The PDK used here is IHP SG13G2 with a modified .lib file: the timing, capacitance and power values were changed, while the .lef, .gds and wire RC files are unchanged. All results below are for the modified .lib, and differ from what the original PDK gives.

<file path="src/rtl/irq_generator_pkg.sv">
// Shared definitions for the interrupt generator: per-line FSM encoding,
// line numbering and the mapping from line number to event/irq bit.
package irq_generator_pkg;

  typedef enum logic [1:0] {
    ST_IDLE     = 2'd0,
    ST_FIRE     = 2'd1,
    ST_WAIT_ACK = 2'd2
  } line_state_e;

  localparam int NUM_LINES = 3;

  localparam logic [1:0] LINE1 = 2'd1;
  localparam logic [1:0] LINE2 = 2'd2;
  localparam logic [1:0] LINE3 = 2'd3;

  // Out of reset every line is suppressed until software opens the mask.
  localparam logic [NUM_LINES-1:0] MASK_RESET = 3'b111;

  // Line 1 is the MSB of every per-line vector, line 3 the LSB.
  function automatic int line_bit(input logic [1:0] line);
    return NUM_LINES - int'(line);
  endfunction

endpackage

</file>
<file path="src/rtl/irq_generator_if.sv">
// Bus between the CPU/device side and the interrupt generator.
interface irq_generator_if
  import irq_generator_pkg::*;
#(
  parameter int TIMER_W = 16
) ();

  logic [NUM_LINES-1:0] dev_event;
  logic                 mask_we;
  logic [NUM_LINES-1:0] mask_in;
  logic                 timer_en;
  logic [TIMER_W-1:0]   timer_period;
  logic                 ack;
  logic [1:0]           ack_line;
  logic [NUM_LINES-1:0] irq;
  logic [NUM_LINES-1:0] in_service;
  logic [NUM_LINES-1:0] pending;
  logic [NUM_LINES-1:0] lost;

  modport master (
    output dev_event, mask_we, mask_in, timer_en, timer_period, ack, ack_line,
    input  irq, in_service, pending, lost
  );

  modport slave (
    input  dev_event, mask_we, mask_in, timer_en, timer_period, ack, ack_line,
    output irq, in_service, pending, lost
  );

endinterface

</file>
<file path="src/rtl/irq_generator_line.sv">
// One interrupt line: saturating pending-event counter plus the
// IDLE -> FIRE -> WAIT_ACK handshake FSM that produces a one-cycle irq pulse.
module irq_line
  import irq_generator_pkg::*;
#(
  parameter int CNT_W = 2
) (
  input  logic clk,
  input  logic rst,
  input  logic event_in,
  input  logic masked,
  input  logic ack_hit,
  output logic irq,
  output logic in_service,
  output logic pending,
  output logic lost
);

  localparam logic [CNT_W-1:0] CNT_MAX = '1;
  localparam logic [CNT_W-1:0] CNT_ONE = CNT_W'(1);

  line_state_e      state_q, state_d;
  logic [CNT_W-1:0] cnt_q, cnt_d;
  logic             irq_q, irq_d;
  logic             in_service_q, in_service_d;
  logic             lost_q, lost_d;
  logic             fire;

  // Next state of the handshake FSM; irq and in_service are registered alongside it.
  always_comb begin
    state_d      = state_q;
    irq_d        = 1'b0;
    in_service_d = in_service_q;
    fire         = 1'b0;
    case (state_q)
      ST_IDLE: begin
        if (cnt_q != '0 && !masked) begin
          fire         = 1'b1;
          state_d      = ST_FIRE;
          irq_d        = 1'b1;
          in_service_d = 1'b1;
        end
      end
      ST_FIRE: begin
        state_d = ST_WAIT_ACK;
      end
      ST_WAIT_ACK: begin
        if (ack_hit) begin
          state_d      = ST_IDLE;
          in_service_d = 1'b0;
        end
      end
      default: begin
        state_d      = ST_IDLE;
        in_service_d = 1'b0;
      end
    endcase
  end

  // Pending counter: an event and a fire in the same cycle cancel out.
  always_comb begin
    cnt_d  = cnt_q;
    lost_d = lost_q;
    if (event_in && !fire) begin
      if (cnt_q == CNT_MAX) begin
        lost_d = 1'b1;
      end else begin
        cnt_d = cnt_q + CNT_ONE;
      end
    end else if (!event_in && fire) begin
      cnt_d = cnt_q - CNT_ONE;
    end
  end

  // Line state registers, cleared asynchronously.
  always_ff @(posedge clk or posedge rst) begin
    if (rst) begin
      state_q      <= ST_IDLE;
      cnt_q        <= '0;
      irq_q        <= 1'b0;
      in_service_q <= 1'b0;
      lost_q       <= 1'b0;
    end else begin
      state_q      <= state_d;
      cnt_q        <= cnt_d;
      irq_q        <= irq_d;
      in_service_q <= in_service_d;
      lost_q       <= lost_d;
    end
  end

  assign irq        = irq_q;
  assign in_service = in_service_q;
  assign pending    = (cnt_q != '0);
  assign lost       = lost_q;

endmodule

</file>
<file path="src/rtl/irq_generator.sv">
// Interrupt generator top: mask register, periodic timer feeding line 3,
// and three independent irq_line instances.
module irq_generator
  import irq_generator_pkg::*;
#(
  parameter int TIMER_W = 16,
  parameter int CNT_W   = 2
) (
  input  logic           clk,
  input  logic           rst,
  irq_generator_if.slave bus
);

  localparam logic [TIMER_W-1:0] TIMER_ONE = TIMER_W'(1);

  logic [NUM_LINES-1:0] mask_q, mask_d;
  logic [TIMER_W-1:0]   timer_q, timer_d;
  logic                 timer_evt;
  logic [NUM_LINES-1:0] line_event;

  // Mask register; a write is seen by the lines from the following cycle.
  always_comb begin
    mask_d = mask_q;
    if (bus.mask_we) begin
      mask_d = bus.mask_in;
    end
  end

  // Down counter; zero means "not yet loaded", reaching one reloads and fires an event.
  always_comb begin
    timer_d   = timer_q;
    timer_evt = 1'b0;
    if (!bus.timer_en || bus.timer_period == '0) begin
      timer_d = bus.timer_period;
    end else if (timer_q == '0) begin
      timer_d = bus.timer_period;
    end else if (timer_q == TIMER_ONE) begin
      timer_d   = bus.timer_period;
      timer_evt = 1'b1;
    end else begin
      timer_d = timer_q - TIMER_ONE;
    end
  end

  // Timer tick and device strobe on line 3 merge into a single event.
  always_comb begin
    line_event                  = bus.dev_event;
    line_event[line_bit(LINE3)] = bus.dev_event[line_bit(LINE3)] | timer_evt;
  end

  // Mask and timer registers.
  always_ff @(posedge clk or posedge rst) begin
    if (rst) begin
      mask_q  <= MASK_RESET;
      timer_q <= '0;
    end else begin
      mask_q  <= mask_d;
      timer_q <= timer_d;
    end
  end

  for (genvar g = 1; g <= NUM_LINES; g++) begin : g_line
    localparam logic [1:0] LINE_ID = 2'(g);
    localparam int         B       = line_bit(LINE_ID);

    irq_line #(.CNT_W(CNT_W)) u_line (
      .clk        (clk),
      .rst        (rst),
      .event_in   (line_event[B]),
      .masked     (mask_q[B]),
      .ack_hit    (bus.ack && (bus.ack_line == LINE_ID)),
      .irq        (bus.irq[B]),
      .in_service (bus.in_service[B]),
      .pending    (bus.pending[B]),
      .lost       (bus.lost[B])
    );
  end

endmodule

</file>
<file path="src/flat_wrapper.sv">
// flat-port wrapper written by rule: the top's interface ports become plain ports
module irq_generator_flat import irq_generator_pkg::*;
#(
  parameter int TIMER_W = 16,
  parameter int CNT_W   = 2
)
  (clk, rst, bus_dev_event, bus_mask_we, bus_mask_in, bus_timer_en, bus_timer_period, bus_ack, bus_ack_line, bus_irq, bus_in_service, bus_pending, bus_lost);
  irq_generator_if #(.TIMER_W(TIMER_W)) bus_i ();
  input  logic clk;
  input  logic rst;
  input wire logic [$bits(bus_i.dev_event)-1:0] bus_dev_event;
  input wire logic [$bits(bus_i.mask_we)-1:0] bus_mask_we;
  input wire logic [$bits(bus_i.mask_in)-1:0] bus_mask_in;
  input wire logic [$bits(bus_i.timer_en)-1:0] bus_timer_en;
  input wire logic [$bits(bus_i.timer_period)-1:0] bus_timer_period;
  input wire logic [$bits(bus_i.ack)-1:0] bus_ack;
  input wire logic [$bits(bus_i.ack_line)-1:0] bus_ack_line;
  output wire logic [$bits(bus_i.irq)-1:0] bus_irq;
  output wire logic [$bits(bus_i.in_service)-1:0] bus_in_service;
  output wire logic [$bits(bus_i.pending)-1:0] bus_pending;
  output wire logic [$bits(bus_i.lost)-1:0] bus_lost;
  assign bus_i.dev_event = bus_dev_event;
  assign bus_i.mask_we = bus_mask_we;
  assign bus_i.mask_in = bus_mask_in;
  assign bus_i.timer_en = bus_timer_en;
  assign bus_i.timer_period = bus_timer_period;
  assign bus_i.ack = bus_ack;
  assign bus_i.ack_line = bus_ack_line;
  assign bus_irq = bus_i.irq;
  assign bus_in_service = bus_i.in_service;
  assign bus_pending = bus_i.pending;
  assign bus_lost = bus_i.lost;
  irq_generator #(.TIMER_W(TIMER_W), .CNT_W(CNT_W)) u_core (.clk(clk), .rst(rst), .bus(bus_i));
endmodule
</file>
<file path="config.mk">
export PLATFORM = ihp-sg13g2
export DESIGN_NAME = irq_generator_flat
export DESIGN_NICKNAME = d
export VERILOG_FILES = /design/src/rtl/irq_generator_pkg.sv /design/src/rtl/irq_generator_if.sv /design/src/rtl/irq_generator_line.sv /design/src/rtl/irq_generator.sv /design/src/flat_wrapper.sv
export SDC_FILE = /design/constraint.sdc
export NUM_CORES = 1
export LEC_CHECK = 0
export BUFFER_PORTS_ARGS = -buffer_cell sg13g2_buf_2
export CELL_PAD_IN_SITES_DETAIL_PLACEMENT = 2
export CELL_PAD_IN_SITES_GLOBAL_PLACEMENT = 2
export CORE_MARGIN = 24
export CORE_UTILIZATION = 37
export DETAILED_ROUTE_END_ITERATION = 7
export GPL_ROUTABILITY_DRIVEN = 0
export LIB_FILES = /design/modified/sg13g2_stdcell_typ_1p20V_25C.lib
export PLACE_DENSITY = 0.77
export REMOVE_ABC_BUFFERS = 1
export SETUP_SLACK_MARGIN = 0.2
export SYNTH_ARGS = -nofsm -noshare
export SYNTH_HDL_FRONTEND = slang
export SYNTH_SLANG_ARGS = --single-unit
export TNS_END_PERCENT = 20
</file>
<file path="constraint.sdc">
create_clock -name clk -period 2.35 [get_ports clk]
set_input_delay 0.705 -clock clk [delete_from_list [all_inputs] [get_ports clk]]
set_output_delay 0.705 -clock clk [all_outputs]
set_load 0.02 [all_outputs]
</file>
<file path="ihp-sg13g2_excerpts/config.mk">
# Excerpt of ihp-sg13g2/config.mk
# The design's config.mk overrides what is set with ?=.
export DONT_USE_CELLS += \
sg13g2_lgcp_1 \
sg13g2_sighold \
sg13g2_slgcp_1 \
sg13g2_dfrbp_2
export CORE_MARGIN ?= 17.5
export PLACE_DENSITY ?= 0.65
export MIN_ROUTING_LAYER    ?= Metal2
export MAX_ROUTING_LAYER    ?= Metal5
</file>
<file path="ihp-sg13g2_excerpts/tech.lef">
# Excerpt of ihp-sg13g2/lef/sg13g2_tech.lef
LAYER Metal2
  TYPE ROUTING ;
  DIRECTION VERTICAL ;
  PITCH 0.48 ;
  WIDTH 0.20 ;
END Metal2
LAYER Metal3
  TYPE ROUTING ;
  DIRECTION HORIZONTAL ;
  PITCH 0.42 ;
  WIDTH 0.20 ;
END Metal3
LAYER Metal4
  TYPE ROUTING ;
  DIRECTION VERTICAL ;
  PITCH 0.48 ;
  WIDTH 0.20 ;
END Metal4
LAYER Metal5
  TYPE ROUTING ;
  DIRECTION HORIZONTAL ;
  PITCH 0.42 ;
  WIDTH 0.20 ;
END Metal5
# Excerpt of ihp-sg13g2/lef/sg13g2_stdcell.lef
SITE CoreSite
  CLASS CORE ;
  SIZE 0.48 BY 3.78 ;
END CoreSite
</file>
<file path="ihp-sg13g2_excerpts/setRC.tcl">
# Excerpt of ihp-sg13g2/setRC.tcl
# Resistance in kohm and capacitance in pF, per um of wire. Final timing uses extracted values instead.
set_layer_rc -layer Metal2 -resistance 2.53519E-03 -capacitance 1.69121E-04
set_layer_rc -layer Metal3 -resistance 1.54329E-03 -capacitance 1.82832E-04
set_layer_rc -layer Metal4 -resistance 6.31424E-04 -capacitance 1.66454E-04
set_layer_rc -layer Metal5 -resistance 6.84051E-04 -capacitance 8.57431E-05
set_wire_rc -signal -resistance 2.07259E-03 -capacitance 1.73072E-04
set_wire_rc -clock -resistance 2.48603E-03 -capacitance 1.44812E-04
</file>
<file path="ihp-sg13g2_excerpts/modified/cells.lib">
/* modified .lib: these are not the original PDK's values */
/* Excerpt of the modified library that the flow read. It holds, for a selection of cell families,
   the type with the most total area after synthesis of run 1. Some cells of the worst setup path
   after layout of run 1 are included. Some of that path's arcs have their delay table, with only
   the index points near the path's slews and loads. Further tables are examples, with their first
   few index points only. Other cells, attributes and tables are omitted. */
/* /design/modified/sg13g2_stdcell_typ_1p20V_25C.lib (modified) */
library (sg13g2_stdcell_typ_1p20V_25C) {
  delay_model : table_lookup;
  capacitive_load_unit (1,pf);
  leakage_power_unit : "1pW";
  time_unit : "1ns";
  voltage_unit : "1V";
  nom_voltage : 1.2;
  power_lut_template (POWER_7x7ds1) {
    variable_1 : input_transition_time;
    variable_2 : total_output_net_capacitance;
  }
  lu_table_template (TIMING_DELAY_7x7ds1) {
    variable_1 : input_net_transition;
    variable_2 : total_output_net_capacitance;
  }
  power_lut_template (passive_POWER_7x1ds1) {
    variable_1 : input_transition_time;
  }
  cell (sg13g2_a21o_1) {
    area : 12.7008;
    cell_leakage_power : 77.565;
    pin (X) {
      direction : "output";
      function : "((A1*A2)+B1)";
      timing () {
        related_pin : "A1";
        timing_sense : positive_unate;
        timing_type : combinational;
        cell_rise (TIMING_DELAY_7x7ds1) {
          index_1 ("0.0186, 0.0966, 0.174");
          index_2 ("0.001, 0.0234");
          values ( \
            "0.077538, 0.145402", \
            "0.111977, 0.179961", \
            "0.136384, 0.205446" \
          );
        }
      }
      internal_power () {
        related_pin : "B1";
        rise_power (POWER_7x7ds1) {
          index_1 ("0.0186, 0.0966, 0.174");
          index_2 ("0.001, 0.0234");
          values ( \
            "0.00675532, 0.00720511", \
            "0.0063705, 0.00675223", \
            "0.00637815, 0.00663237" \
          );
        }
      }
    }
    pin (A1) {
      direction : "input";
      capacitance : 0.00334262;
    }
    pin (A2) {
      direction : "input";
      capacitance : 0.00345303;
    }
    pin (B1) {
      direction : "input";
      capacitance : 0.0032369;
    }
  }
  cell (sg13g2_and2_1) {
    area : 9.072;
    cell_leakage_power : 72.9333;
    pin (X) {
      direction : "output";
      function : "(A*B)";
      internal_power () {
        related_pin : "B";
        rise_power (POWER_7x7ds1) {
          index_1 ("0.0186, 0.0966, 0.174");
          index_2 ("0.001, 0.0234, 0.039");
          values ( \
            "0.0122373, 0.0128675, 0.0128712", \
            "0.0118512, 0.0124154, 0.0125663", \
            "0.0117809, 0.0122512, 0.0123056" \
          );
        }
      }
    }
    pin (A) {
      direction : "input";
      capacitance : 0.00345788;
    }
    pin (B) {
      direction : "input";
      capacitance : 0.00344912;
    }
  }
  cell (sg13g2_and3_1) {
    area : 12.7008;
    pin (X) {
      direction : "output";
      function : "(A*B*C)";
      timing () {
        related_pin : "C";
        timing_sense : positive_unate;
        timing_type : combinational;
        cell_rise (TIMING_DELAY_7x7ds1) {
          index_1 ("0.174, 0.3294, 0.6408");
          index_2 ("0.001, 0.0234");
          values ( \
            "0.180279, 0.271693", \
            "0.217686, 0.312626", \
            "0.271615, 0.373966" \
          );
        }
      }
    }
    pin (A) {
      direction : "input";
      capacitance : 0.00344858;
    }
    pin (B) {
      direction : "input";
      capacitance : 0.0034196;
    }
    pin (C) {
      direction : "input";
      capacitance : 0.00343057;
    }
  }
  cell (sg13g2_buf_1) {
    area : 7.2576;
    cell_leakage_power : 73.9124;
    pin (X) {
      direction : "output";
      function : "A";
    }
    pin (A) {
      direction : "input";
      capacitance : 0.00301031;
    }
  }
  cell (sg13g2_buf_2) {
    area : 9.072;
    pin (X) {
      direction : "output";
      function : "A";
      timing () {
        related_pin : "A";
        timing_sense : positive_unate;
        timing_type : combinational;
        cell_fall (TIMING_DELAY_7x7ds1) {
          index_1 ("0.0186, 0.0966");
          index_2 ("0.001, 0.0468");
          values ( \
            "0.0695944, 0.139728", \
            "0.110955, 0.18257" \
          );
        }
      }
    }
    pin (A) {
      direction : "input";
      capacitance : 0.00348362;
    }
  }
  cell (sg13g2_dfrbpq_1) {
    area : 48.9888;
    cell_leakage_power : 326.73;
    pin (Q) {
      direction : "output";
      function : "IQ";
      timing () {
        related_pin : "CLK";
        timing_sense : non_unate;
        timing_type : rising_edge;
        cell_rise (TIMING_DELAY_7x7ds1) {
          index_1 ("0.0186, 0.0966");
          index_2 ("0.001, 0.0234");
          values ( \
            "0.17038, 0.241496", \
            "0.211332, 0.283075" \
          );
        }
      }
    }
    pin (CLK) {
      direction : "input";
      capacitance : 0.00376676;
      internal_power () {
        rise_power (passive_POWER_7x1ds1) {
          index_1 ("0.0186, 0.0966, 0.174");
          values ( \
            "0.0111573, 0.0107671, 0.0107938" \
          );
        }
      }
    }
    pin (D) {
      direction : "input";
      capacitance : 0.00193068;
    }
    pin (RESET_B) {
      direction : "input";
      capacitance : 0.00691786;
    }
    ff (IQ,IQN) {
      clear : "RESET_B'";
      clocked_on : "CLK";
      next_state : "D";
    }
  }
  cell (sg13g2_inv_1) {
    area : 5.4432;
    cell_leakage_power : 44.1022;
    pin (Y) {
      direction : "output";
      function : "!(A)";
      timing () {
        related_pin : "A";
        timing_sense : negative_unate;
        timing_type : combinational;
        cell_rise (TIMING_DELAY_7x7ds1) {
          index_1 ("0.0186, 0.0966, 0.174");
          index_2 ("0.001, 0.0234");
          values ( \
            "0.0236494, 0.0976314", \
            "0.0458084, 0.146486", \
            "0.0568782, 0.185185" \
          );
        }
      }
    }
    pin (A) {
      direction : "input";
      capacitance : 0.00358431;
    }
  }
  cell (sg13g2_mux2_1) {
    area : 18.144;
    cell_leakage_power : 147.803;
    pin (X) {
      direction : "output";
      function : "(!S*A0)+(S*A1)";
      timing () {
        related_pin : "A0";
        timing_sense : positive_unate;
        timing_type : combinational;
        cell_rise (TIMING_DELAY_7x7ds1) {
          index_1 ("0.0186, 0.0966, 0.174");
          index_2 ("0.001, 0.0234");
          values ( \
            "0.117421, 0.222382", \
            "0.170204, 0.27566", \
            "0.206123, 0.312905" \
          );
        }
      }
    }
    pin (A0) {
      direction : "input";
      capacitance : 0.00383716;
    }
    pin (A1) {
      direction : "input";
      capacitance : 0.00398076;
    }
    pin (S) {
      direction : "input";
      capacitance : 0.00696943;
    }
  }
  cell (sg13g2_nand3_1) {
    area : 9.072;
    cell_leakage_power : 35.7458;
    pin (Y) {
      direction : "output";
      function : "!(A*B*C)";
    }
    pin (A) {
      direction : "input";
      capacitance : 0.00325414;
    }
    pin (B) {
      direction : "input";
      capacitance : 0.00340072;
    }
    pin (C) {
      direction : "input";
      capacitance : 0.00336646;
    }
  }
  cell (sg13g2_nand4_1) {
    area : 10.8864;
    pin (Y) {
      direction : "output";
      function : "!(A*B*C*D)";
      timing () {
        related_pin : "B";
        timing_sense : negative_unate;
        timing_type : combinational;
        cell_rise (TIMING_DELAY_7x7ds1) {
          index_1 ("0.174, 0.3294");
          index_2 ("0.001, 0.0234");
          values ( \
            "0.113735, 0.260214", \
            "0.14435, 0.343047" \
          );
        }
      }
    }
    pin (A) {
      direction : "input";
      capacitance : 0.00324426;
    }
    pin (B) {
      direction : "input";
      capacitance : 0.00340168;
    }
    pin (C) {
      direction : "input";
      capacitance : 0.00342285;
    }
    pin (D) {
      direction : "input";
      capacitance : 0.00338925;
    }
  }
  cell (sg13g2_nor2_1) {
    area : 7.2576;
    cell_leakage_power : 43.9495;
    pin (Y) {
      direction : "output";
      function : "!(A+B)";
    }
    pin (A) {
      direction : "input";
      capacitance : 0.00425695;
    }
    pin (B) {
      direction : "input";
      capacitance : 0.00408668;
    }
  }
  cell (sg13g2_nor3_2) {
    area : 16.3296;
    pin (Y) {
      direction : "output";
      function : "!(A+B+C)";
      timing () {
        related_pin : "A";
        timing_sense : negative_unate;
        timing_type : combinational;
        cell_fall (TIMING_DELAY_7x7ds1) {
          index_1 ("0.0186, 0.0966");
          index_2 ("0.001, 0.0468");
          values ( \
            "0.0262725, 0.0810748", \
            "0.0566135, 0.128272" \
          );
        }
      }
    }
    pin (A) {
      direction : "input";
      capacitance : 0.00806357;
    }
    pin (B) {
      direction : "input";
      capacitance : 0.00805252;
    }
    pin (C) {
      direction : "input";
      capacitance : 0.00780059;
    }
  }
  cell (sg13g2_o21ai_1) {
    area : 9.072;
    cell_leakage_power : 97.5128;
    pin (Y) {
      direction : "output";
      function : "!((A1+A2)*B1)";
      timing () {
        related_pin : "A1";
        timing_sense : negative_unate;
        timing_type : combinational;
        cell_rise (TIMING_DELAY_7x7ds1) {
          index_1 ("0.0186, 0.0966");
          index_2 ("0.001, 0.0234");
          values ( \
            "0.0641678, 0.214682", \
            "0.0915344, 0.245791" \
          );
        }
      }
    }
    pin (A1) {
      direction : "input";
      capacitance : 0.00485503;
    }
    pin (A2) {
      direction : "input";
      capacitance : 0.00481046;
    }
    pin (B1) {
      direction : "input";
      capacitance : 0.00462187;
    }
  }
  cell (sg13g2_or2_1) {
    area : 9.072;
    cell_leakage_power : 71.2349;
    pin (X) {
      direction : "output";
      function : "(A+B)";
      timing () {
        related_pin : "A";
        timing_sense : positive_unate;
        timing_type : combinational;
        cell_rise (TIMING_DELAY_7x7ds1) {
          index_1 ("0.0186, 0.0966");
          index_2 ("0.001, 0.0234");
          values ( \
            "0.049039, 0.106437", \
            "0.0813714, 0.139224" \
          );
        }
      }
    }
    pin (A) {
      direction : "input";
      capacitance : 0.00313531;
    }
    pin (B) {
      direction : "input";
      capacitance : 0.00291734;
    }
  }
  cell (sg13g2_xnor2_1) {
    area : 14.5152;
    cell_leakage_power : 124.651;
    pin (Y) {
      direction : "output";
      function : "!(A^B)";
      timing () {
        related_pin : "A";
        timing_sense : non_unate;
        timing_type : combinational;
        cell_rise (TIMING_DELAY_7x7ds1) {
          index_1 ("0.0186, 0.0966");
          index_2 ("0.001, 0.0234");
          values ( \
            "0.069627, 0.238611", \
            "0.10488, 0.279786" \
          );
        }
      }
    }
    pin (A) {
      direction : "input";
      capacitance : 0.0069148;
    }
    pin (B) {
      direction : "input";
      capacitance : 0.00625862;
    }
  }
}
</file>
Results with the modified .lib:
# --- After elaboration in Yosys (flattened, before gate mapping) ---
# Cells that the tools add are included.
word_totals:
  register_bits: 40
  in_bits: 29
  output_inout_bits: 12
  elab_cells: 135
op_classes:
  n_addsub: 7
  n_eq_ne: 22
  mux: 39
  bitwise_logic: 4
  n_reduce_logical: 46
ops:
  columns: ["cell", "count"]
  rows:
  - ["2-to-1 mux 16 bit", 3]
  - ["logical NOT 16 bit", 2]
  - ["2-to-1 mux 2 bit", 15]
  - ["inequality test 2 bit, second input constant", 9]
  - ["one-hot mux 2 bit (3 select lines)", 3]
  - ["AND reduction 2 bit", 9]
  - ["== test 16 x 1 -> 1 bit, second input constant", 1]
  - ["== test 2 bit, second input constant", 8]
  - ["subtractor 16 x 1 -> 16 bit, second input constant", 1]
  - ["2-to-1 mux 1 bit", 15]
  - ["logical AND 1 bit", 12]
  - ["nonzero test 2 bit", 6]
  - ["logical NOT 1 bit", 10]
  - ["one-hot mux 1 bit (3 select lines)", 3]
  - ["AND reduction 3 bit", 3]
  - ["== test 2 x 1 -> 1 bit, second input constant", 4]
  - ["adder 2 x 1 -> 2 bit, second input constant", 3]
  - ["logical NOT 2 bit", 3]
  - ["subtractor 2 x 1 -> 2 bit, second input constant", 3]
  - ["NOT 1 bit", 3]
  - ["logical OR 1 bit", 1]
  - ["OR 1 bit", 1]

# --- Logic depth before layout (Yosys ltp) ---
# Gate-level depths: netlist of run 1.
depth:
  ltp_word: 9
  ltp_mapped: 7

# --- By module ---
# A second synthesis of run 1 with hierarchy kept.
hier_totals:
  hier_cells: 216
  area_unflattened_um2: 3701.3
by_module_without_submodules:
  columns: ["mod", "instances", "cells_each", "area_per_inst_um2", "seq_area_each_um2"]
  rows:
  - ["irq_generator", 1, 117, 1921.4, 930.8]
  - ["irq_line", 3, 33, 593.3, 342.9]

# --- Worst setup path after synthesis of run 1 ---
# OpenSTA, ideal clock, no wires.
synth_timing:
  path_type: "input to register"
  from: "input bus_timer_period[5]"
  to: "register u_core.g_line[3].u_line.cnt_q[0]"
  t_arrival_ns: 1.669
  required_ns: 2.217
  setup_slack_ns: 0.548
  stages: 5
  path_buffers: 0
  path_cell_list: "nor4_1 > nand4_1 > nand4_1 > and3_1 > nor3_2"
synth_between:
  elab_chain_cells: 8
  elab_cells_between_ends: 11
synth_rtl:
  columns: ["item", "line", "text"]
  rows:
  - ["start: declaration", "flat_wrapper.sv:15", "input wire logic [$bits(bus_i.timer_period)-1:0] bus_timer_period;"]
  - ["logical NOT 16 bit *", "irq_generator.sv:33", "if (!bus.timer_en || bus.timer_period == '0) begin"]
  - ["logical OR 1 bit *", "irq_generator.sv:33", null]
  - ["2-to-1 mux 1 bit *", "irq_generator.sv:33", null]
  - ["OR 1 bit *", "irq_generator.sv:48", "line_event[line_bit(LINE3)] = bus.dev_event[line_bit(LINE3)] | timer_evt;"]
  - ["logical NOT 1 bit", "irq_generator_line.sv:70", "end else if (!event_in && fire) begin"]
  - ["logical AND 1 bit", "irq_generator_line.sv:70", null]
  - ["nonzero test 2 bit (no line)", null, null]
  - ["AND reduction 2 bit (no line)", null, null]
  - ["end signal: assignment", "irq_generator_line.sv:85", "cnt_q <= cnt_d;"]
  - ["end: declaration", "irq_generator_line.sv:23", "logic [CNT_W-1:0] cnt_q, cnt_d;"]
# Every way passes the cells marked *; elsewhere a longest branch is shown, timed or not.
# A chain may end at the register's enable or synchronous reset.

# --- Final worst setup path of run 1 ---
layout_timing:
  from: "input bus_timer_period[13]"
  to: "register u_core.g_line[3].u_line.cnt_q[0]"
# Same word-level chain as after synthesis.

# --- The excerpt's cells in the synthesized netlist of run 1 ---
synth_cell_usage:
  columns: ["cell", "count", "area_um2"]
  rows:
  - ["dfrbpq_1", 40, 1959.6]
  - ["a21o_1", 19, 241.3]
  - ["and2_1", 17, 154.2]
  - ["nor2_1", 16, 116.1]
  - ["xnor2_1", 7, 101.6]
  - ["inv_1", 18, 98.0]
  - ["o21ai_1", 10, 90.7]
  - ["buf_1", 12, 87.1]
  - ["nand3_1", 8, 72.6]
  - ["nor3_2", 4, 65.3]
  - ["nand4_1", 4, 43.5]
  - ["mux2_1", 2, 36.3]
  - ["or2_1", 3, 27.2]
  - ["and3_1", 2, 25.4]
  - ["buf_2", 1, 9.1]
  - ["other types (15)", 56, 620.5]
  - ["total", 219, 3748.5]

# --- Worst setup path after layout of run 1, arc by arc ---
# Extracted parasitics: loads include the wires, and delays are computed at the effective capacitance, not at the whole load.
layout_path_start:
  path_type: "input to register"
  port_arrival_ns: 0.7050
layout_arcs:
  columns: ["cell", "pins", "edge_in_out", "wire_delay_in_ns", "in_slew_ns", "fanout", "load_cap_pF", "cell_delay_ns", "out_arrival_ns"]
  rows:
  - ["buf_2", "A->X", "fall->fall", 0.0001, 0.0001, 2, 0.0121, 0.0766, 0.7817]
  - ["nor4_1", "A->Y", "fall->rise", 0.0002, 0.0344, 2, 0.0160, 0.2998, 1.0817]
  - ["nand4_1", "B->Y", "rise->fall", 0.0004, 0.3146, 2, 0.0115, 0.3656, 1.4476]
  - ["nand4_1", "B->Y", "fall->rise", 0.0002, 0.2807, 4, 0.0204, 0.2928, 1.7407]
  - ["and3_1", "C->X", "rise->rise", 0.0003, 0.2294, 1, 0.0093, 0.2278, 1.9687]
  - ["nor3_2", "A->Y", "rise->fall", 0.0001, 0.0678, 1, 0.0024, 0.0475, 2.0163]
layout_path_end:
  t_arrival_ns: 2.0163
  required_ns: 2.5066
  setup_slack_ns: 0.4902

Results with the modified .lib:
==> results of run 1 <==
==> worst max path at each step <==
stage	depth (start not counted)	endpoint
floorplan	5	u_core.timer_q[0]
global placement	6	u_core.g_line[3].u_line.cnt_q[1]
detailed placement	6	u_core.g_line[3].u_line.cnt_q[1]
CTS	6	u_core.g_line[3].u_line.cnt_q[1]
global route	6	u_core.g_line[3].u_line.cnt_q[0]
finish	6	u_core.g_line[3].u_line.cnt_q[0]
==> synth_stat cells (6+ instances only) <==
cell / n / area (um^2)
sg13g2_buf_1: 12 / 87.1
sg13g2_xnor2_1: 7 / 102
sg13g2_nand2b_1: 6 / 54.4
sg13g2_nor2_1: 16 / 116
sg13g2_nor2b_1: 7 / 63.5
sg13g2_a21o_1: 19 / 241
sg13g2_o21ai_1: 10 / 90.7
sg13g2_a21oi_1: 14 / 127
sg13g2_inv_1: 18 / 98.0
sg13g2_nand3_1: 8 / 72.6
sg13g2_dfrbpq_1: 40 / 1960
sg13g2_and2_1: 17 / 154
==> power groups by stage <==
stage | Combinational, mW | Sequential, mW | Clock [mW]
after floorplan | 0.288 | 1.26 | 0
after global placement | 0.446 | 1.26 | 0
after detailed placement | 0.461 | 1.26 | 0
after CTS | 0.463 | 1.25 | 0.396
after global routing | 0.504 | 1.26 | 0.422
final | 0.452 | 1.25 | 0.382
==> routing by layer <==
layer / global-route usage / part of all wire / vias up
Metal1: - / - / 854
Metal2: 0.130 / 0.57 / 692
Metal3: 0.0740 / 0.43 / 2
Metal4: 0 / 0.00067 / 0
Metal5: 0 / 0 / -
==> state kept, by name, summed over array words and instances (netlist names) <==
register,count
u_core.timer_q,16
u_core.g_line.u_line.cnt_q,6
u_core.g_line.u_line.state_q,6
u_core.g_line.u_line.in_service,3
u_core.g_line.u_line.irq,3
u_core.g_line.u_line.lost,3
u_core.mask_q,3
==> cell families (layout without fill, tap and decap cells) <==
logic type,count (synthesis),in the layout,synth area share
buffers and inverters,34,80,0.0658
flip-flops,40,40,0.523
multiplexers,2,2,0.00968
AND/OR/NAND/NOR,85,85,0.222
AO/OA/AOI/OAI,46,46,0.133
XOR/XNOR,12,12,0.0465
==> metrics by stage <==
step,utilization,worst slack (ns),cell area (um^2)
after floorplan,-,-0.0186,3600
after global placement,0.428,0.174,4060
after detailed placement,0.428,0.196,4060
after CTS,0.442,0.496,4190
after global routing,0.442,0.331,4190
final,0.442,0.490,4190
==> final cells by class <==
class	instances	area, um^2	area share
Sequential cell	40	1960	0.468
Multi-Input combinational cell	145	1540	0.368
Timing Repair Buffer	53	461	0.110
Clock buffer	9	131	0.0312
Inverter	18	98.0	0.0234
==> worst max-delay path: stages <==
cell,delay [ns]
sg13g2_buf_2,0.08
sg13g2_nor4_1,0.30
sg13g2_nand4_1,0.37
sg13g2_nand4_1,0.29
sg13g2_and3_1,0.23
sg13g2_nor3_2,0.05
==> qor.log, run 1 <==
INFO  status         outcome=completed
INFO  yosys          netlist-cell-type-count=30
INFO  hold_path      min_path_cells=2
INFO  timing         timing_limited_maximum_frequency=538MHz
INFO  power_and_ir_drop power.density=496nW/um^2
INFO  clocking       clock_tree_from_tritoncts=done
INFO  detailed_routing drt_wl_total=7500um
INFO  worst_setup_path cp-end-kind=flip-flop
INFO  clocking       clkSinkCount=40
INFO  die            core=9480um^2
INFO  timing         fin_worst_hold_slack=0.333ns
INFO  detailed_routing post-route-drc-count=0
INFO  finish         instances_no_fill=265
INFO  place          dp_cell_count=256
INFO  timing         fin_crit_sh=0.791
INFO  clocking       clk_pin_slew_worst_paths=0.05ns
INFO  worst_setup_path cp.required=2.51ns
INFO  finish         diode_insertion_count_for_antenna_repair=0
INFO  worst_setup_path worst_setup_path_startpoint=bus_timer_period[13]
INFO  timing         max_fanout_violation_count=0
INFO  grt            grt.overflow.total=0
INFO  finish         layout.cells.most_common_list=sg13g2_buf_2, sg13g2_dfrbpq_1, sg13g2_a21o_1, sg13g2_inv_1, sg13g2_and2_1
INFO  yosys          postSynthCellCount=219
INFO  detailed_routing pre_antenna_drt_iters=4
INFO  finish         most_common_cell_after_layout_fill_and_taps_aside=sg13g2_buf_2
INFO  power_and_ir_drop peakVddDrop=0.00364V
INFO  power_and_ir_drop comb_power_share=0.218
INFO  power_and_ir_drop switching_power=0.516mW
INFO  power_and_ir_drop post-layout-total-power=2.08mW
INFO  clocking       hold_buffers=0
INFO  finish         fin_nets=296
INFO  clocking       cts.path.max_buffers=2
INFO  detailed_routing vias=1548
INFO  die            well_tap_count=0
INFO  timing         total_count_of_max_transition_violations_in_the_final_report=0
INFO  worst_setup_path regToRegEndpoint=u_core.timer_q[15]
INFO  yosys          syn_area=3750um^2
INFO  yosys          share_of_the_yosys_chip_area_belonging_to_registers=0.523
INFO  power_and_ir_drop clkPwrFrac=0.184
INFO  worst_setup_path setup.reg_to_reg.worst_slack=0.58ns
INFO  power_and_ir_drop sequential_share_of_power=0.599
INFO  die            start_util=0.395
INFO  die            io-pin-count=41
INFO  clocking       cts-resized-gates=0
INFO  die            dieHeight=149um
INFO  finish         post_route_cells_drive_above_1_share=0.223
INFO  clocking       cts_post_setup_buffers_inserted=0
INFO  grt            largest_net_degree_at_the_start_of_global_routing=9
INFO  power_and_ir_drop power_report.internal_total=1.56mW
INFO  hold_path      worstHoldStart=u_core.g_line[3].u_line.lost
INFO  worst_setup_path critical_path.reg2reg.startpoint=u_core.timer_q[10]
INFO  die            placementRows=25
INFO  timing         timing.max_slew.rel_slack=0.851
INFO  detailed_routing wire_length_on_metal3=3220um
INFO  worst_setup_path critical_path_startpoint_category=input port
INFO  die            dieArea=22100um^2
INFO  detailed_routing metal2_wire_length=4270um
INFO  yosys          ys.warnings.count=1
INFO  timing         finalSetupViolCount=0
INFO  timing         min_period=1.86ns
INFO  clocking       tritoncts.num_buffers=9
INFO  place          io_buffer_count=40
INFO  worst_setup_path worstSetupPathType=input port to flip-flop
INFO  job            max_cap_viol_count=0
INFO  grt            via_count_of_the_first_global_routing_pass=1810
INFO  yosys          synthesis.area_per_instance=17.1um^2
INFO  clocking       root_buffer=sg13g2_buf_4
INFO  clocking       htreeDepth=3
INFO  power_and_ir_drop sw_frac_of_total=0.248
INFO  timing         fin_setup_tns=0ns
INFO  detailed_routing drtIter0Drc=86
INFO  detailed_routing drtAntennaViolNets=0
INFO  hold_path      hold_path.class=flip-flop to flip-flop
INFO  grt            grt_first_pass_wirelength=12000um
INFO  place          detailed_place_hpwl=6010um
INFO  timing         unrepaired_setup_endpoints_after_global_routing=no
INFO  worst_setup_path critical_path_peak_fanout=4
INFO  yosys          ys_ff_latch=40
INFO  timing         actual_transition_at_the_worst_max_transition_pin=0.374ns
INFO  detailed_routing vias_per_cell=5.84
INFO  clocking       clk_latency_worst_skew_pair=0.28ns
INFO  worst_setup_path worst-endpoint-arrival=2.02ns
INFO  finish         n_fill_cell=636
INFO  finish         area_growth=11.8%
INFO  worst_setup_path worst_r2r_path_depth=6
INFO  detailed_routing metal4WireLength=5um
INFO  timing         fin_skew=0.00754ns
INFO  die            die_x=149um
INFO  grt            groute.usage.overall=0.0495
INFO  timing         final_hold_viol_count=0
INFO  power_and_ir_drop static-leakage-power=199nW
INFO  hold_path      holdPathEnd=u_core.g_line[3].u_line.lost
INFO  yosys          synth_flop_cell=sg13g2_dfrbpq_1
INFO  detailed_routing wire_per_inst=28.3um
INFO  grt            antenna_found_initial=0
(Power assumes the default switching activity.)
==> inputs of run 2 (changes only) <==
- CORE_UTILIZATION: 37 -> 33
- PLACE_DENSITY: 0.77 -> 0.72
- clock period: 2.35 -> 1.7 ns (I/O delays scaled with it)
Results with the modified .lib:
==> qor.log, run 2 (synthesis results as in run 1) <==
INFO  finish         finalCoreUtilization=0.409 [-0.0330]
INFO  die            well_tap_count=0 [unchanged]
INFO  die            die_x=155um [+4.0%]
INFO  finish         fin_nets=320 [+8.1%]
INFO  timing         final_hold_viol_count=0 [unchanged]
INFO  power_and_ir_drop static-leakage-power=245nW [+23%]
INFO  timing         fin_crit_sh=0.887
INFO  finish         post_route_cells_drive_above_1_share=0.273 [+0.0507]
INFO  grt            grt_first_pass_wirelength=12400um [+3.2%]
INFO  grt            antenna_found_initial=0 [unchanged]
INFO  timing         min_period=1.51ns
INFO  finish         area_growth=18.7%
INFO  worst_setup_path critical_path.reg2reg.startpoint=u_core.timer_q[3]
INFO  timing         actual_transition_at_the_worst_max_transition_pin=0.323ns [-0.0504 ns]
INFO  timing         finalSetupViolCount=0 [unchanged]
INFO  die            start_util=0.345 [-0.0507]
INFO  finish         diode_insertion_count_for_antenna_repair=0 [unchanged]
INFO  grt            largest_net_degree_at_the_start_of_global_routing=9 [unchanged]
INFO  finish         fin_area=4450um^2 [+6.1%]
INFO  timing         total_count_of_max_transition_violations_in_the_final_report=0 [unchanged]
INFO  power_and_ir_drop post-layout-total-power=2.91mW [+40%]
INFO  finish         regMostFlops=u_core.timer_q
INFO  detailed_routing drt_wl_total=7910um [+5.6%]
INFO  finish         instances_no_fill=289 [+9.1%]
INFO  finish         layout.cells.most_common_list=sg13g2_buf_2, sg13g2_dfrbpq_1, sg13g2_buf_1, sg13g2_a21o_1, sg13g2_inv_1
INFO  timing         fin_setup_tns=0ns [unchanged]
INFO  clocking       cts.path.max_buffers=2 [unchanged]
INFO  detailed_routing wire_length_on_metal3=3110um [-3.4%]
INFO  worst_setup_path cp.required=1.87ns [-0.64 ns]
INFO  status         outcome=completed
INFO  place          dp_cell_count=270 [+5.5%]
INFO  power_and_ir_drop power.density=653nW/um^2 [+32%]
INFO  place          io_buffer_count=40 [unchanged]
INFO  grt            grt.overflow.total=0 [unchanged]
INFO  job            max_cap_viol_count=0 [unchanged]
INFO  detailed_routing pre_antenna_drt_iters=4 [unchanged]
INFO  place          detailedPlace.worstSlack=-0.132ns [-0.328 ns]
INFO  timing         timing.max_slew.rel_slack=0.871 [+0.0201]
INFO  detailed_routing drtAntennaViolNets=0 [unchanged]
INFO  die            dieHeight=155um [+4.0%]
INFO  detailed_routing post-route-drc-count=0 [unchanged]
INFO  die            core=10900um^2 [+15%]
INFO  die            placementRows=27 [+8.0%]
INFO  place          detailed_place.area=4190um^2 [+3.1%]
INFO  clocking       clk_latency_worst_skew_pair=0.29ns [about the same]
INFO  clocking       clk_pin_slew_worst_paths=0.06ns [about the same]
INFO  timing         timing_limited_maximum_frequency=663MHz
INFO  worst_setup_path worst_r2r_path_depth=6 [unchanged]
INFO  worst_setup_path critical_path_startpoint_category=flip-flop
INFO  worst_setup_path worst_setup_path_startpoint=u_core.timer_q[3]
INFO  grt            via_count_of_the_first_global_routing_pass=1872 [+3.4%]
INFO  detailed_routing drtIter0Drc=89 [+3.5%]
INFO  power_and_ir_drop peakVddDrop=0.00394V [+8.3%]
INFO  finish         most_common_cell_after_layout_fill_and_taps_aside=sg13g2_buf_2
INFO  clocking       root_buffer=sg13g2_buf_4
INFO  detailed_routing metal4WireLength=52um [+940%]
INFO  clocking       clock_tree_from_tritoncts=done
INFO  clocking       clkSinkCount=40 [unchanged]
INFO  detailed_routing metal2_wire_length=4730um [+11%]
INFO  die            io-pin-count=41 [unchanged]
INFO  timing         fin_skew=0.00983ns [+0.00229 ns]
INFO  hold_path      worstHoldStart=u_core.g_line[3].u_line.lost
INFO  worst_setup_path critical_path_peak_fanout=6 [+2]
INFO  detailed_routing highest-signal-layer=Metal5
INFO  timing         unrepaired_setup_endpoints_after_global_routing=yes
INFO  clocking       tritoncts.num_buffers=9 [unchanged]
INFO  finish         max_ffs_per_register=16 [unchanged]
INFO  worst_setup_path worst-endpoint-arrival=1.68ns [-0.34 ns]
INFO  timing         fin_worst_hold_slack=0.332ns [-0.000886 ns]
INFO  hold_path      hold_path.class=flip-flop to flip-flop
INFO  grt            groute.usage.overall=0.0466 [-0.00286]
INFO  worst_setup_path cp-end-kind=flip-flop
INFO  finish         largestRegisters=u_core.timer_q: 16 flops, u_core.g_line.u_line.cnt_q: 6 flops, u_core.g_line.u_line.state_q: 6 flops
INFO  timing         max_fanout_violation_count=0 [unchanged]
INFO  die            dieArea=23900um^2 [+8.1%]
INFO  detailed_routing vias_per_cell=5.79 [-0.84%]
INFO  detailed_routing wire_per_inst=27.4um [-3.2%]
INFO  clocking       htreeDepth=3 [unchanged]
INFO  worst_setup_path worstSetupPathType=flip-flop to flip-flop
INFO  timing         layout_setup_ws=0.192ns [-0.298 ns]
INFO  place          detailed_place_hpwl=6280um [+4.5%]
INFO  hold_path      min_path_cells=2 [unchanged]
INFO  detailed_routing vias=1674 [+8.1%]
run 2: cell types whose count changed in the layout (fill, tap and decap cells not counted), moves of 4 or more:
cell,delta
sg13g2_buf_2,+8
sg13g2_dfrbpq_1,-4
sg13g2_buf_1,+13
sg13g2_dfrbpq_2,+4
run 2: power breakdown:
group          internal [mW]  switching, mW
clock                  0.274          0.253
combinational          0.334          0.320
sequential              1.58          0.146
total                   2.19          0.719
run 2: critical path, cell delays in order (launching register included):
cell and delay (ns):
sg13g2_dfrbpq_2 0.23, sg13g2_nor4_2 0.23, sg13g2_nand4_1 0.24, sg13g2_buf_2 0.21, sg13g2_nor4_2 0.18, sg13g2_xor2_1 0.19, sg13g2_a21o_1 0.12
run 2: worst paths after layout:
path / slack, ns / endpoint
max in group asynchronous: 0.72 / u_core.g_line[2].u_line.in_service
max reg2reg: 0.19 / u_core.timer_q[13]
min reg2reg: 0.33 / u_core.g_line[3].u_line.lost
min in group asynchronous: 0.63 / u_core.g_line[2].u_line.state_q[0]
max: 0.19 / u_core.timer_q[13]
min: 0.33 / u_core.g_line[3].u_line.lost
run 2: timing repair:
action                                  CTS  global route
gates resized for setup                   4             9
pin swaps                                 8             2
hold endpoints to repair                  0             0
endpoints found under the setup margin   12            20
setup buffers                             3             7
hold buffers                              0             0
run 2: final cells by class:
class	instances	area, um^2
clock buffers	9	131
fillers	720	6430
inverters	18	98.0
multi-input cells	145	1570
flip-flops and latches	40	1970
repair buffers	77	680
run 2: per-layer routing:
metal   GRT usage  vias to the layer above
Metal5          0                        -
Metal4          0                        2
Metal3     0.0662                       14
Metal2      0.128                      752
Metal1          -                      906
==> inputs of run 3 (changes only) <==
- RECOVER_POWER: default -> 25
Results with the modified .lib:
==> qor.log, run 3 (synthesis results as in run 1) <==
INFO  grt            groute.usage.overall=0.0466 [unchanged]
INFO  detailed_routing drtIter0Drc=90 [+1.1%]
INFO  timing         fin_skew=0.00914ns [-0.000692 ns]
INFO  die            io-pin-count=41 [unchanged]
INFO  timing         unrepaired_setup_endpoints_after_global_routing=yes
INFO  worst_setup_path setup.reg_to_reg.worst_slack=0.18ns [about the same]
INFO  die            placementRows=27 [unchanged]
INFO  grt            antenna_found_initial=0 [unchanged]
INFO  power_and_ir_drop power.density=654nW/um^2 [+0.18%]
INFO  finish         largestRegisters=u_core.timer_q: 16 flops, u_core.g_line.u_line.cnt_q: 6 flops, u_core.g_line.u_line.state_q: 6 flops
INFO  worst_setup_path worst-endpoint-arrival=1.69ns [about the same]
INFO  power_and_ir_drop static-leakage-power=245nW [about the same]
INFO  clocking       clk_latency_worst_skew_pair=0.29ns [about the same]
INFO  detailed_routing drt_wl_total=7920um [about the same]
INFO  die            start_util=0.345 [unchanged]
INFO  timing         total_count_of_max_transition_violations_in_the_final_report=0 [unchanged]
INFO  grt            grt.overflow.total=0 [unchanged]
INFO  status         outcome=completed
INFO  clocking       clock_tree_from_tritoncts=done
INFO  timing         timing_limited_maximum_frequency=658MHz [-0.69%]
INFO  finish         fin_nets=320 [unchanged]
INFO  die            dieHeight=155um [unchanged]
INFO  worst_setup_path regToRegEndpoint=u_core.timer_q[13]
INFO  place          io_buffer_count=40 [unchanged]
INFO  clocking       clk_pin_slew_worst_paths=0.06ns [about the same]
INFO  hold_path      worstHoldStart=u_core.g_line[3].u_line.lost
INFO  worst_setup_path worst_r2r_path_depth=6 [unchanged]
INFO  clocking       cts.path.max_buffers=2 [unchanged]
INFO  timing         finalSetupViolCount=0 [unchanged]
INFO  grt            largest_net_degree_at_the_start_of_global_routing=9 [unchanged]
INFO  detailed_routing vias_per_cell=5.75 [-0.72%]
INFO  job            max_cap_viol_count=0 [unchanged]
INFO  worst_setup_path cp.required=1.87ns [about the same]
INFO  power_and_ir_drop peakVddDrop=0.00395V [+0.20%]
INFO  finish         regMostFlops=u_core.timer_q
INFO  worst_setup_path critical_path_startpoint_category=flip-flop
INFO  timing         fin_crit_sh=0.893 [+0.00615]
INFO  finish         post_route_cells_drive_above_1_share=0.256 [-0.0173]
INFO  die            well_tap_count=0 [unchanged]
INFO  die            core=10900um^2 [unchanged]
INFO  timing         actual_transition_at_the_worst_max_transition_pin=0.323ns [-0.00000739 ns]
INFO  finish         most_common_cell_after_layout_fill_and_taps_aside=sg13g2_buf_2
INFO  detailed_routing pre_antenna_drt_iters=4 [unchanged]
INFO  worst_setup_path critical_path.reg2reg.startpoint=u_core.timer_q[3]
INFO  timing         min_period=1.52ns [+0.0105 ns]
INFO  finish         area_growth=18.4%
INFO  timing         fin_worst_hold_slack=0.332ns [+0.00000100 ns]
INFO  hold_path      hold_path.class=flip-flop to flip-flop
INFO  clocking       htreeDepth=3 [unchanged]
INFO  timing         final_hold_viol_count=0 [unchanged]
INFO  grt            grt_first_pass_wirelength=12400um [unchanged]
INFO  finish         n_fill_cell=721 [+0.14%]
INFO  clocking       root_buffer=sg13g2_buf_4
INFO  hold_path      min_path_cells=2 [unchanged]
INFO  detailed_routing post-route-drc-count=0 [unchanged]
INFO  place          detailed_place_hpwl=6280um [unchanged]
INFO  finish         layout.cells.most_common_list=sg13g2_buf_2, sg13g2_dfrbpq_1, sg13g2_buf_1, sg13g2_a21o_1, sg13g2_inv_1
INFO  finish         diode_insertion_count_for_antenna_repair=0 [unchanged]
INFO  die            dieArea=23900um^2 [unchanged]
INFO  detailed_routing vias=1662 [-0.72%]
INFO  grt            via_count_of_the_first_global_routing_pass=1872 [unchanged]
INFO  finish         instances_no_fill=289 [unchanged]
INFO  timing         max_fanout_violation_count=0 [unchanged]
INFO  clocking       hold_buffers=0 [unchanged]
INFO  hold_path      holdPathEnd=u_core.g_line[3].u_line.lost
INFO  detailed_routing wire_per_inst=27.4um [about the same]
INFO  worst_setup_path worstSetupPathType=flip-flop to flip-flop
INFO  place          dp_cell_count=270 [unchanged]
INFO  worst_setup_path critical_path_peak_fanout=6 [unchanged]
INFO  worst_setup_path cp-end-kind=flip-flop
INFO  detailed_routing drtAntennaViolNets=0 [unchanged]
INFO  clocking       clkSinkCount=40 [unchanged]
INFO  clocking       tritoncts.num_buffers=9 [unchanged]
INFO  die            die_x=155um [unchanged]
INFO  timing         timing.max_slew.rel_slack=0.871 [about the same]
INFO  finish         max_ffs_per_register=16 [unchanged]
run 3: cell types whose count changed in the layout (fill, tap and decap cells not counted):
cell | previous run | this run
sg13g2_buf_2 | 50 | 45
sg13g2_buf_1 | 24 | 29
run 3: through the flow:
stage	setup TNS, ns	cell area [um^2]	setup WS [ns]	power, mW	utilization
2_1_floorplan	-12.16	3600	-0.474	2.14	-
3_3_place_gp	-1.03	4190	-0.121	2.37	0.385
3_5_place_dp	-0.811	4190	-0.132	2.39	0.385
4_1_cts	0	4350	0.184	2.92	0.400
5_1_grt	0	4440	0.103	3.06	0.408
6_report	0	4440	0.181	2.91	0.408
run 3: layout make-up:
cell class                      count  area, um^2  area share
Sequential cell                    40        1970       0.443
Multi-Input combinational cell    145        1570       0.354
Timing Repair Buffer               77         671       0.151
Clock buffer                        9         131      0.0294
Inverter                           18        98.0      0.0221
run 3: where the power goes:
part / total (mW) / internal (mW) / switching, mW
Sequential: 1.72 / 1.58 / 0.146
Clock: 0.528 / 0.274 / 0.254
Combinational: 0.653 / 0.333 / 0.320
Total: 2.91 / 2.19 / 0.720
run 3: repair_timing:
action,CTS,global route
endpoints found under the setup margin,12,20
resized for setup,4,9
pin swaps,8,2
setup buffers,3,7
run 3: worst max path at each step:
stage | startpoint | end | slack [ns] | cells after the start
3_5_place_dp | bus_timer_period[5] | u_core.g_line[3].u_line.cnt_q[0] | -0.13 | 7
6_report | u_core.timer_q[3] | u_core.timer_q[13] | 0.18 | 6
5_1_grt | bus_timer_period[0] | u_core.g_line[3].u_line.cnt_q[1] | 0.10 | 8
4_1_cts | u_core.timer_q[0] | u_core.timer_q[13] | 0.18 | 6
3_3_place_gp | bus_timer_period[4] | u_core.g_line[3].u_line.cnt_q[0] | -0.12 | 7
2_1_floorplan | bus_timer_period[4] | u_core.timer_q[0] | -0.47 | 5
run 3: metal layers:
| layer | vias to the layer above | routed length, um | global-route usage |
|---|---|---|---|
| Metal3 | 8 | 3120 | 0.0662 |
| Metal5 | - | 0 | 0 |
| Metal4 | 0 | 21 | 0 |
| Metal2 | 747 | 4770 | 0.128 |
| Metal1 | 907 | - | - |
run 3: critical path, cell delays in order (launching register included):
cell             delay (ns)
sg13g2_dfrbpq_2        0.23
sg13g2_nor4_2          0.24
sg13g2_nand4_1         0.24
sg13g2_buf_2           0.21
sg13g2_nor4_2          0.18
sg13g2_xor2_1          0.19
sg13g2_a21o_1          0.12
